===== src/rtl/miner_pkg.sv =====
// Shared types and helpers for the mining core: dispatcher state encoding,
// header byte-order conversion and the nonce-space ceiling.
package miner_pkg;

    typedef enum logic [2:0] {
        IDLE,
        ISSUE,
        WAIT,
        FOUND,
        EXHAUST
    } nbc_state_t;

    localparam logic [31:0] NONCE_MAX = 32'hFFFF_FFFF;

    // Header words are kept in stored byte order; arithmetic happens on the
    // byte-reversed (numeric) view.
    function automatic logic [31:0] bswap32(input logic [31:0] w);
        return {w[7:0], w[15:8], w[23:16], w[31:24]};
    endfunction

endpackage


===== src/rtl/prio_enc_lsb.sv =====
// Lowest-set-bit priority encoder: returns the index of the least significant
// asserted request plus a flag telling whether any request is asserted.
module prio_enc_lsb #(
    parameter int N = 3,
    parameter int W = (N > 1) ? $clog2(N) : 1
) (
    input  logic [N-1:0] req,
    output logic [W-1:0] idx,
    output logic         any
);

    // Scan from the top down so the lowest set bit is the last one written.
    always_comb begin
        idx = '0;
        for (int i = N - 1; i >= 0; i--) begin
            if (req[i]) idx = W'(i);
        end
    end

    assign any = |req;

endmodule


===== src/rtl/nonce_batch_ctrl.sv =====
// Nonce/time dispatcher for NUM_ENG hash engines: issues nonce batches,
// collects completions, reports the winning engine or nonce-space exhaustion.
module nonce_batch_ctrl
    import miner_pkg::*;
#(
    parameter int NUM_ENG = 3,
    parameter int IDX_W   = (NUM_ENG > 1) ? $clog2(NUM_ENG) : 1,
    parameter int TICK_W  = 4
) (
    input  logic                  clk,
    input  logic                  rst,
    input  logic                  en,
    input  logic                  job_load,
    input  logic [31:0]           job_time,
    input  logic [31:0]           job_nonce,
    input  logic                  sec_tick,
    input  logic [NUM_ENG-1:0]    eng_done,
    input  logic [NUM_ENG-1:0]    eng_found,
    output logic [NUM_ENG-1:0]    eng_start,
    output logic [NUM_ENG*32-1:0] eng_nonce,
    output logic [31:0]           hdr_time,
    output logic                  busy,
    output logic                  found_vld,
    output logic [IDX_W-1:0]      found_idx,
    output logic [31:0]           found_nonce,
    output logic [31:0]           found_time,
    output logic                  inc_vrn_flg
);

    nbc_state_t state_q, state_d;

    logic [32:0]        base_q;
    logic [31:0]        time_q;
    logic [TICK_W-1:0]  tick_q;
    logic [NUM_ENG-1:0] active_q;
    logic [NUM_ENG-1:0] done_q;
    logic [NUM_ENG-1:0] found_q;
    logic [31:0]        nonce_q [NUM_ENG];

    logic [32:0]        next_base;
    logic [32:0]        base_d;
    logic [31:0]        nonce_nxt [NUM_ENG];
    logic [NUM_ENG-1:0] active_nxt;
    logic [NUM_ENG-1:0] done_all;
    logic [NUM_ENG-1:0] found_all;
    logic               batch_done;
    logic               exhausted;
    logic               found_any;
    logic [IDX_W-1:0]   win_idx;
    logic [TICK_W-1:0]  tick_inc;
    logic [TICK_W-1:0]  tick_eff;

    logic start_wait;
    logic next_batch;
    logic go_found;
    logic go_exhaust;
    logic enter_issue;

    // Completion bookkeeping includes this cycle's pulses; inactive engines never count.
    assign done_all   = done_q | (eng_done & active_q);
    assign found_all  = found_q | (eng_done & eng_found & active_q);
    assign batch_done = (done_all == active_q);

    assign next_base  = base_q + 33'(NUM_ENG);
    assign exhausted  = (active_q != {NUM_ENG{1'b1}}) || (next_base > {1'b0, NONCE_MAX});

    assign tick_inc   = (&tick_q) ? tick_q : tick_q + 1'b1;
    assign tick_eff   = sec_tick ? tick_inc : tick_q;

    prio_enc_lsb #(
        .N (NUM_ENG),
        .W (IDX_W)
    ) u_found_enc (
        .req (found_all),
        .idx (win_idx),
        .any (found_any)
    );

    assign enter_issue = job_load | next_batch;
    assign base_d      = job_load ? {1'b0, bswap32(job_nonce)} : next_base;

    always_comb begin
        logic [32:0] cand;
        cand       = '0;
        active_nxt = '0;
        for (int i = 0; i < NUM_ENG; i++) begin
            cand          = base_d + 33'(i);
            nonce_nxt[i]  = bswap32(cand[31:0]);
            active_nxt[i] = (cand <= {1'b0, NONCE_MAX});
        end
    end

    // NOTE: every combinational output gets a default first so no path can infer a latch.
    always_comb begin
        state_d    = state_q;
        start_wait = 1'b0;
        next_batch = 1'b0;
        go_found   = 1'b0;
        go_exhaust = 1'b0;
        if (job_load) begin
            state_d = ISSUE;
        end else if (en) begin
            case (state_q)
                ISSUE: begin
                    state_d    = WAIT;
                    start_wait = 1'b1;
                end
                WAIT: begin
                    if (batch_done) begin
                        if (found_any) begin
                            state_d  = FOUND;
                            go_found = 1'b1;
                        end else if (exhausted) begin
                            state_d    = EXHAUST;
                            go_exhaust = 1'b1;
                        end else begin
                            state_d    = ISSUE;
                            next_batch = 1'b1;
                        end
                    end
                end
                default: ;
            endcase
        end
    end

    // NOTE: sequential state uses non-blocking assignments so every register samples pre-edge values.
    always_ff @(posedge clk or negedge rst) begin
        if (!rst) state_q <= IDLE;
        else      state_q <= state_d;
    end

    // NOTE: the nonce array is reset like any other register because it drives outputs that must read zero out of reset.
    always_ff @(posedge clk or negedge rst) begin
        if (!rst) begin
            base_q      <= '0;
            time_q      <= '0;
            tick_q      <= '0;
            active_q    <= '0;
            done_q      <= '0;
            found_q     <= '0;
            found_vld   <= 1'b0;
            found_idx   <= '0;
            found_nonce <= '0;
            found_time  <= '0;
            inc_vrn_flg <= 1'b0;
            for (int i = 0; i < NUM_ENG; i++) nonce_q[i] <= '0;
        end else begin
            // Ticks seen up to the completing cycle are folded into the next batch's time.
            if (job_load) begin
                time_q <= bswap32(job_time);
                tick_q <= '0;
            end else if (next_batch) begin
                time_q <= time_q + 32'(tick_eff);
                tick_q <= '0;
            end else if (sec_tick && state_q != IDLE) begin
                tick_q <= tick_inc;
            end

            if (enter_issue) begin
                base_q   <= base_d;
                active_q <= active_nxt;
                for (int i = 0; i < NUM_ENG; i++) nonce_q[i] <= nonce_nxt[i];
            end

            if (job_load || start_wait) begin
                done_q  <= '0;
                found_q <= '0;
            end else if (state_q == WAIT) begin
                done_q  <= done_all;
                found_q <= found_all;
            end

            if (job_load) begin
                found_vld   <= 1'b0;
                found_idx   <= '0;
                found_nonce <= '0;
                found_time  <= '0;
                inc_vrn_flg <= 1'b0;
            end else begin
                if (go_found) begin
                    found_vld   <= 1'b1;
                    found_idx   <= win_idx;
                    found_nonce <= nonce_q[win_idx];
                    found_time  <= bswap32(time_q);
                end
                if (go_exhaust) inc_vrn_flg <= 1'b1;
            end
        end
    end

    for (genvar g = 0; g < NUM_ENG; g++) begin : g_nonce_out
        assign eng_nonce[g*32 +: 32] = nonce_q[g];
    end

    // A job_load in the issue cycle supersedes the batch, so it must not start engines.
    assign eng_start = (state_q == ISSUE && en && !job_load) ? active_q : '0;
    assign hdr_time  = bswap32(time_q);
    assign busy      = (state_q == ISSUE) || (state_q == WAIT);

endmodule


===== config.mk =====
export PLATFORM = ihp-sg13g2
export DESIGN_NAME = nonce_batch_ctrl
export DESIGN_NICKNAME = d
export VERILOG_FILES = /design/src/rtl/miner_pkg.sv /design/src/rtl/prio_enc_lsb.sv /design/src/rtl/nonce_batch_ctrl.sv
export SDC_FILE = /design/constraint.sdc
export NUM_CORES = 1
export LEC_CHECK = 0
export BUFFER_PORTS_ARGS = -buffer_cell sg13g2_buf_2
export CAP_MARGIN = 20
export CORE_MARGIN = 18
export CORE_UTILIZATION = 38
export DETAILED_ROUTE_END_ITERATION = 12
export PLACE_DENSITY = 0.61
export SYNTH_ARGS = -nofsm -noshare
export SYNTH_HDL_FRONTEND = slang
export SYNTH_SLANG_ARGS = --single-unit

===== constraint.sdc =====
create_clock -name clk -period 2.3 [get_ports clk]
set_input_delay 0 -clock clk [delete_from_list [all_inputs] [get_ports clk]]
set_output_delay 0 -clock clk [all_outputs]
set_load 0.02 [all_outputs]

==> results of run 1 <==
## what timing repair did
item | 4_1_cts | 5_1_grt
hold buffers | 42 | 0
pin swaps | 3 | 3
resized for setup | 0 | 8
setup buffers | 4 | 7
hold endpoints to repair | 43 | 0
endpoints found under the setup margin | 15 | 34
## through the flow
stage	cells	util, %	hold WS [ns]	power, W	instance area (um^2)
after floorplan	1464	-	0.0970	0.00681	22800
after global placement	1778	42.8	0.172	0.00745	25300
after detailed placement	1781	42.8	0.171	0.00747	25400
after CTS	1861	46.4	0.0146	0.0105	27500
after global routing	1868	46.6	0.0236	0.0109	27600
final	1868	46.6	0.0313	0.0105	27600
## placed cells by master, fill, tap and decap left out, types with 3 or more instances in the layout
master         count
a21o_1            12
a21oi_1           96
a221oi_1           7
a22oi_1            6
and2_1            27
and3_1            14
and4_1            13
buf_1            193
buf_16            28
buf_2            304
buf_4              6
buf_8             11
dfrbpq_1         212
dlygate4sd3_1     42
inv_1             26
mux2_1            79
mux2_2             3
nand2_1          220
nand2b_1          12
nand3_1           55
nand3b_1           5
nand4_1           24
nor2_1           134
nor2b_1           17
nor3_1            55
nor4_1            10
nor4_2             3
o21ai_1          119
or2_1              8
or3_1              6
xnor2_1           58
xor2_1            54
## logic make-up after synthesis
group           count (synthesis)  share of synthesized area [%]
compound gates                242                           10.0
xor+xnor                      112                           7.12
flops                         212                           45.5
buf+inv                       207                           8.18
simple gates                  609                           22.6
mux                            82                           6.54
## sequential cells by signal, indices dropped and copies added, names as in the netlist
signal,cells
base_q,33
found_idx,2
found_nonce,32
time_q,32
done_q,3
tick_q,4
found_q,3
eng_nonce,63
inc_vrn_flg,1
active_q,3
found_time,32
state_q,3
found_vld,1
## power breakdown
group	switching [W]	total [W]	internal, W
clock network	0.00109	0.00301	0.00192
registers	0.000237	0.00564	0.00540
logic	0.00108	0.00185	0.000768
total	0.00241	0.0105	0.00809
## layer usage
metal | part of all wire (%) | vias up | GRT usage (%)
Metal2 | 48 | 5406 | 21.0
Metal1 | - | 5854 | -
Metal3 | 50 | 182 | 17.1
Metal4 | 1.8 | 0 | 0
Metal5 | 0 | - | 0
## area by class of cell
type                            instances  share of cell area, %
Clock buffer                           33                   5.03
Clock inverter                          1                 0.0395
Inverter                               26                  0.513
Multi-Input combinational cell       1045                   38.4
Sequential cell                       212                   37.6
Timing Repair Buffer                  551                   18.4
## worst min-delay path by stage
stage	end	slack (ns)	depth (start not counted)	start
2_1_floorplan	active_q[0]$_DFFE_PN0P_	0.1	0	rst
3_3_place_gp	time_q[3]$_DFFE_PN0P_	0.17	3	job_time[27]
3_5_place_dp	time_q[7]$_DFFE_PN0P_	0.17	3	job_time[31]
4_1_cts	base_q[21]$_DFFE_PN0P_	0.01	4	job_nonce[13]
5_1_grt	tick_q[0]$_DFFE_PN0P_	0.02	4	sec_tick
6_report	tick_q[0]$_DFFE_PN0P_	0.03	4	sec_tick
## worst reg2reg max path: stages (launching register included)
cell and delay (ns):
dfrbpq_1 0.18, and4_1 0.17, nand4_1 0.12, buf_2 0.12, nor4_2 0.21, a21oi_2 0.12
nor4_2 0.19, buf_2 0.16, and4_2 0.27, buf_1 0.11, nand4_1 0.12, xnor2_1 0.12
mux2_1 0.12
==> results.cfg, run 1 <==
[critical_path]
cp.depth = 12
r2r_start = base_q[17]$_DFFE_PN0P_
slowest_stage = and4_2
crit_arrival_ns = 2.33
required_ns = 2.49
r2r_cells = 12
reg2reg_to = time_q[29]$_DFFE_PN0P_
cp-endpoint = time_q[29]$_DFFE_PN0P_
slowest_delay_ns = 0.27
crit_family = simple AND/OR/NAND/NOR gates
startpoint = base_q[17]$_DFFE_PN0P_
path_cells = and4_1 > nand4_1 > buf_2 > nor4_2 > a21oi_2 > nor4_2 > buf_2 > and4_2 > buf_1 > nand4_1 > xnor2_1 > mux2_1
cp_max_fo = 7
worstSetupStartpointType = flip-flop
endpoint_kind = flip-flop
regToRegSetupSlack_ns = 0.16
path_class = flip-flop to flip-flop
critPathBufInv = 3

[route]
drt-initial-drc-count = 547
wl_metal4_um = 1070
wirelength_um = 58500
postRouteAntennaNets = 0
first_pass_iters = 5
vias = 11400
wl_per_cell_um = 31.3
route.detailed.drc = 0
vias_per_cell = 6.13
route.layer.metal2.wl_um = 28000
wl_metal3_um = 29400

[cts]
clockBufferDepth = 3
cts.sinks = 212
cts.htree.levels = 2
clk_pin_slew_ns = 0.03
clockRootBuffer = buf_8
cts-buffers-inserted = 32
tritoncts = built
clk_latency_ns = 0.31

[yosys]
syn-cell-area_um2 = 22800
syn_nets = 1539
yosysSeqAreaShare_pct = 45.5
yosys.cell_count.top_type = nand2_1
synthTopCellsByArea = dfrbpq_1 (46%), nand2_1 (7.0%), mux2_1 (6.3%)
synthCells = 1464
yosysTopAreaCellShare_pct = 45.5
ys.flop_type = dfrbpq_1
ys_top_cells_by_count = nand2_1 (220), dfrbpq_1 (212), buf_1 (137), nor2_1 (134), o21ai_1 (119)
yosys_warnings = 1
ys_types = 35
synth_area_leader_cell = dfrbpq_1
postSynthAreaPerCell_um2 = 15.6
ys_ff_latch = 212

[sta]
worst_slack_ns = 0.163
fin_crit_sh_pct = 92.9
slew_violations = 0
min_period_ns = 2.14
fin_skew_ns = 0.00944
hold_viol = 0
relSlewSlack_pct = 79.6
finalSetupTns_ns = 0
setup_viol = 0
worst_pin_slew_ns = 0.513
drv_fanout = 0
clock.fmax_mhz = 468

[global_route]
grt_pass1_wl_um = 87000
grt-ovfl-total = 0
track_usage_pct = 9.44
antenna_found_initial = 0
grt_pass1_vias = 11800
grt_start_max_net_pins = 9

[placement]
post-place-ws_ns = -0.101
io_buffers = 274
place.detailed.hpwl_um = 47500
place_congestion = 0.577

[floorplan]
top_level_ports = 275
num_rows = 64
dieHeight_um = 281
die_w_um = 281
fp.dieArea_um2 = 79000
tap_cells = 0
core-area_um2 = 59200
start_util_pct = 38.5

[final_layout]
n_antenna_cell = 0
seq_area_um2 = 10400
final_net_count = 1943
syn_to_final_growth_pct = 20.9
multiInputGateArea_um2 = 10600
drive_above_1_share_pct = 19.5
num-fill-cells = 3519

[run]
cap_violations = 0

[power]
vdd_drop_max_v = 0.00479
powerDensity_nw_per_um2 = 381
p_leak_nw = 2140

[hold_path]
min_path_type = input pin to flip-flop

[status]
status = complete, no violations
No activity file was read; power rests on OpenSTA's default activity.
==> run 2: changes to the inputs <==
--- a/config.mk
+++ b/config.mk
@@ -8,9 +8,10 @@
 export BUFFER_PORTS_ARGS = -buffer_cell sg13g2_buf_2
 export CAP_MARGIN = 20
 export CORE_MARGIN = 18
-export CORE_UTILIZATION = 38
+export CORE_UTILIZATION = 51
 export DETAILED_ROUTE_END_ITERATION = 12
-export PLACE_DENSITY = 0.61
+export PLACE_DENSITY = 0.79
+export RECOVER_POWER = 50
 export SYNTH_ARGS = -nofsm -noshare
 export SYNTH_HDL_FRONTEND = slang
 export SYNTH_SLANG_ARGS = --single-unit
==> run 2 against run 1 <==
Non-clock buffer count fell by 9. Setup slack lost 0.056 ns. Clock skew increased by 0.0040 ns. Largest power group unchanged. Count of clock-buffer cells in the layout did not move. Combinational power down 5%. Register-to-register slack got worse by 0.06 ns. First-iteration DRC count grew 52%. Utilization increased by 15 points.
==> results.cfg, run 2 (synthesized netlist as in run 1, its figures left out) <==
[status]
status = complete, no violations

[sta]
slew_violations = 0
worst_slack_ns = 0.107
fin_hold_ws_ns = 0.0343
finalSetupTns_ns = 0
setup_viol = 0
fin_crit_sh_pct = 95.3
min_period_ns = 2.19
clock.fmax_mhz = 456
hold_viol = 0
worst_pin_slew_ns = 0.457
fin_skew_ns = 0.0134
drv_fanout = 0
relSlewSlack_pct = 81.8

[critical_path]
endpoint_kind = flip-flop
regToRegSetupSlack_ns = 0.11
cp_max_fo = 6
path_class = flip-flop to flip-flop
required_ns = 2.47
crit_arrival_ns = 2.37
worstSetupStartpointType = flip-flop

[power]
p_leak_nw = 1210
p_int_w = 0.00801
p_sw_share_pct = 23.0
powerDensity_nw_per_um2 = 384
vdd_drop_max_v = 0.00767
p_seq_share_pct = 54.3
pwr-share-clk_pct = 28.8
power_w = 0.0104
p_comb_share_pct = 17.0
switchingPower_w = 0.00239

[final_layout]
num-fill-cells = 2301
layout_commonest_cell = buf_1
n_antenna_cell = 0
drive_above_1_share_pct = 8.12
final_net_count = 1934
mostFrequentLayoutCells = buf_1 (402), nand2_1 (220), dfrbpq_1 (212)
multiInputGateArea_um2 = 10600
syn_to_final_growth_pct = 18.7
largest_reg_flops = 63
seq_area_um2 = 10400

[placement]
place_congestion = 0.564
place.detailed.hpwl_um = 45100
io_buffers = 274
post-place-ws_ns = 0.0152

[global_route]
antenna_found_initial = 0
grt-ovfl-total = 0
grt_pass1_wl_um = 86100
track_usage_pct = 12.0
grt_pass1_vias = 11700
grt_start_max_net_pins = 9

[route]
vias_per_cell = 6.28
drt-initial-drc-count = 832
wirelength_um = 57400
vias = 11700
wl_per_cell_um = 30.9
route.layer.metal2.wl_um = 28600
first_pass_iters = 5
postRouteAntennaNets = 0
wl_metal3_um = 26500
route.detailed.drc = 0
wl_metal4_um = 2230

[cts]
clockRootBuffer = buf_8
cts.sinks = 212
cts-buffers-inserted = 32
tritoncts = built
cts.htree.levels = 2
clk_pin_slew_ns = 0.03
clockBufferDepth = 3
clk_latency_ns = 0.31

[floorplan]
top_level_ports = 275
die_w_um = 248
core-area_um2 = 43900
start_util_pct = 52.0
num_rows = 55
tap_cells = 0
dieHeight_um = 248
fp.dieArea_um2 = 61300

[run]
cap_violations = 0

[hold_path]
min_path_type = input pin to flip-flop
==> run 2: area by class of cell <==
cell class	instances	area share, %
Multi-Input combinational cell	1045	39.2
Sequential cell	212	38.3
Timing Repair Buffer	542	16.8
Clock buffer	33	5.12
Inverter	26	0.522
Clock inverter	1	0.0402
==> run 2: timing repair <==
action | 4_1_cts | 5_1_grt
resized for setup | 1 | 10
setup endpoints to repair | 1 | 43
setup buffers | 0 | 9
hold endpoints to repair | 44 | 0
hold buffers | 41 | 0
pin swaps | 0 | 5
==> run 2: power groups by stage <==
stage / registers, W / logic, W / clock network, W
final: 0.00564 / 0.00176 / 0.00299
after global routing: 0.00567 / 0.00191 / 0.00312
after floorplan: 0.00572 / 0.00109 / 0
after detailed placement: 0.00568 / 0.00176 / 0
after global placement: 0.00567 / 0.00173 / 0
after CTS: 0.00564 / 0.00182 / 0.00299
==> run 2: through the flow <==
stage | instance area (um^2) | instances | util (%)
floorplan | 22800 | 1464 | -
global placement | 25200 | 1774 | 57.5
detailed placement | 25200 | 1775 | 57.5
CTS | 27300 | 1850 | 62.2
global route | 27100 | 1859 | 61.7
finish | 27100 | 1859 | 61.7
==> run 2: final timing paths <==
path	start	end	cells past startpoint
min reg2reg	done_q[1]$_DFFE_PN0P_	done_q[1]$_DFFE_PN0P_	2
min in group asynchronous	rst	eng_nonce[33]$_DFFE_PN0P_	2
max	base_q[0]$_DFFE_PN0P_	time_q[28]$_DFFE_PN0P_	12
max reg2reg	base_q[0]$_DFFE_PN0P_	time_q[28]$_DFFE_PN0P_	12
min	sec_tick	tick_q[0]$_DFFE_PN0P_	4
max in group asynchronous	rst	eng_nonce[92]$_DFFE_PN0P_	6
==> run 2: critical path, stage by stage (launching register included) <==
cell and delay (ns):
dfrbpq_1 0.23, or2_1 0.16, nand4_1 0.12, buf_2 0.12, nor4_2 0.22, a21oi_2 0.12
nor4_2 0.24, and4_2 0.30, buf_1 0.10, buf_1 0.10, nand4_1 0.14, xor2_1 0.13
o21ai_1 0.09
==> run 2: per-layer routing <==
layer | share of wire, % | track usage (%) | vias up
Metal2 | 50 | 29.1 | 5484
Metal3 | 46 | 19.6 | 364
Metal5 | 0 | 0 | -
Metal4 | 3.9 | 0.405 | 0
Metal1 | - | - | 5821
==> run 3: changes to the inputs <==
--- a/config.mk
+++ b/config.mk
@@ -10,6 +10,7 @@
 export CORE_MARGIN = 18
 export CORE_UTILIZATION = 51
 export DETAILED_ROUTE_END_ITERATION = 12
+export HOLD_SLACK_MARGIN = 0.06
 export PLACE_DENSITY = 0.79
 export RECOVER_POWER = 50
 export SYNTH_ARGS = -nofsm -noshare
==> run 3 against run 2 <==
Design area grew 0.18%. Setup slack improved by 0.0091 ns. Hold slack better by 0.048 ns. Register-to-register slack is essentially flat. Highest routed layer is now Metal5. Critical endpoint unchanged. Critical path depth unchanged. Power is essentially flat. Critical path type unchanged. Flip-flop and latch count is the same.
==> results.cfg, run 3 (synthesized netlist as in run 1, its figures left out) <==
[sta]
fin_skew_ns = 0.0137
hold_viol = 0
finalSetupTns_ns = 0
slew_violations = 0
drv_fanout = 0
setup_viol = 0
min_period_ns = 2.18
fin_crit_sh_pct = 94.9
worst_pin_slew_ns = 0.454
relSlewSlack_pct = 81.9
clock.fmax_mhz = 458

[final_layout]
num-fill-cells = 2297
finalNonFillerCells = 1862
drive_above_1_share_pct = 8.11
syn_to_final_growth_pct = 18.9
final_net_count = 1937
final_core_util_pct = 61.8
largest_reg_flops = 63
mostFrequentLayoutCells = buf_1 (402), nand2_1 (220), dfrbpq_1 (212)
layout_commonest_cell = buf_1
n_antenna_cell = 0

[run]
cap_violations = 0

[floorplan]
num_rows = 55
fp.dieArea_um2 = 61300
start_util_pct = 52.0
dieHeight_um = 248
die_w_um = 248
core-area_um2 = 43900
tap_cells = 0
top_level_ports = 275

[power]
p_leak_nw = 1210
p_seq_share_pct = 54.3
powerDensity_nw_per_um2 = 383
p_sw_share_pct = 23.0
vdd_drop_max_v = 0.00770
pwr-share-clk_pct = 28.8
switchingPower_w = 0.00239
p_comb_share_pct = 17.0
p_int_w = 0.00801
power_w = 0.0104

[route]
route.layer.metal2.wl_um = 28500
first_pass_iters = 5
route.detailed.drc = 0
wl_metal4_um = 2510
vias = 11700
drt-initial-drc-count = 791
wirelength_um = 57400
wl_metal3_um = 26400
vias_per_cell = 6.29
postRouteAntennaNets = 0
wl_per_cell_um = 30.8

[critical_path]
cp_max_fo = 6
path_class = flip-flop to flip-flop
slowest_stage = and4_2
slowest_delay_ns = 0.29
endpoint_kind = flip-flop
required_ns = 2.47
crit_family = simple AND/OR/NAND/NOR gates
crit_arrival_ns = 2.36
critPathBufInv = 3
path_cells = or2_1 > nand4_1 > buf_2 > nor4_2 > a21oi_2 > nor4_2 > and4_2 > buf_1 > buf_1 > nand4_1 > xor2_1 > o21ai_1
worstSetupStartpointType = flip-flop

[global_route]
grt_start_max_net_pins = 9
track_usage_pct = 12.0
grt_pass1_vias = 11700
grt_pass1_wl_um = 86200
grt-ovfl-total = 0
antenna_found_initial = 0

[placement]
place.detailed.hpwl_um = 45100
io_buffers = 274
dp_cells = 1775
place_congestion = 0.564

[cts]
clk_pin_slew_ns = 0.03
clk_latency_ns = 0.31
cts.htree.levels = 2
cts-buffers-inserted = 32
cts.sinks = 212
tritoncts = built
clockBufferDepth = 3
clockRootBuffer = buf_8

[status]
status = complete, no violations

[hold_path]
min_path_type = input pin to flip-flop
run 3: power by group through the flow:
stage          Combinational [W]  Clock [W]  Sequential, W
6_report                 0.00176    0.00299        0.00564
5_1_grt                  0.00192    0.00311        0.00567
4_1_cts                  0.00182    0.00299        0.00564
3_5_place_dp             0.00176          0        0.00568
3_3_place_gp             0.00173          0        0.00567
2_1_floorplan            0.00109          0        0.00572
run 3: worst min-delay path: stages:
cell and delay, ns:
buf_2 0.06, nand2_1 0.05, o21ai_1 0.10, mux2_1 0.11
run 3: cell type report:
cell class                      count  area [um^2]  share of cell area [%]
Clock inverter                      1         10.9                  0.0401
Timing Repair Buffer              545         4590                    16.9
Multi-Input combinational cell   1045        10600                    39.1
Inverter                           26          142                   0.521
Clock buffer                       33         1390                    5.11
Sequential cell                   212        10400                    38.3
run 3: path summary, 6_finish.rpt:
check | startpoint | endpoint | slack [ns] | depth (start not counted)
setup / recovery | base_q[0]$_DFFE_PN0P_ | time_q[28]$_DFFE_PN0P_ | 0.12 | 12
hold / removal | job_nonce[21] | base_q[13]$_DFFE_PN0P_ | 0.08 | 4
setup reg to reg | base_q[0]$_DFFE_PN0P_ | time_q[28]$_DFFE_PN0P_ | 0.12 | 12
hold reg to reg | done_q[1]$_DFFE_PN0P_ | done_q[1]$_DFFE_PN0P_ | 0.29 | 2
max in group asynchronous | rst | eng_nonce[92]$_DFFE_PN0P_ | 0.88 | 6
min in group asynchronous | rst | eng_nonce[33]$_DFFE_PN0P_ | 0.43 | 2
run 3: repair_timing:
action,CTS,global route
gates resized for setup,1,10
hold buffers,44,0
setup endpoints to repair,1,43
pin swaps,0,5
setup buffers,0,9
endpoints found under the hold margin,47,0
run 3: per-stage QoR:
stage / hold WS, ns / setup slack, ns / cell area [um^2]
2_1_floorplan: 0.0970 / 0.143 / 22800
3_3_place_gp: 0.172 / 0.130 / 25200
3_5_place_dp: 0.176 / 0.0152 / 25200
4_1_cts: 0.0617 / 0.0187 / 27400
5_1_grt: 0.0667 / -0.000544 / 27100
6_report: 0.0828 / 0.116 / 27100
run 3: metal layers:
metal   track usage, %  part of all wire (%)  up-vias
Metal3            19.6                    46      398
Metal1               -                     -     5826
Metal2            29.1                    50     5480
Metal4           0.405                   4.4        3
Metal5               0                 0.051        -
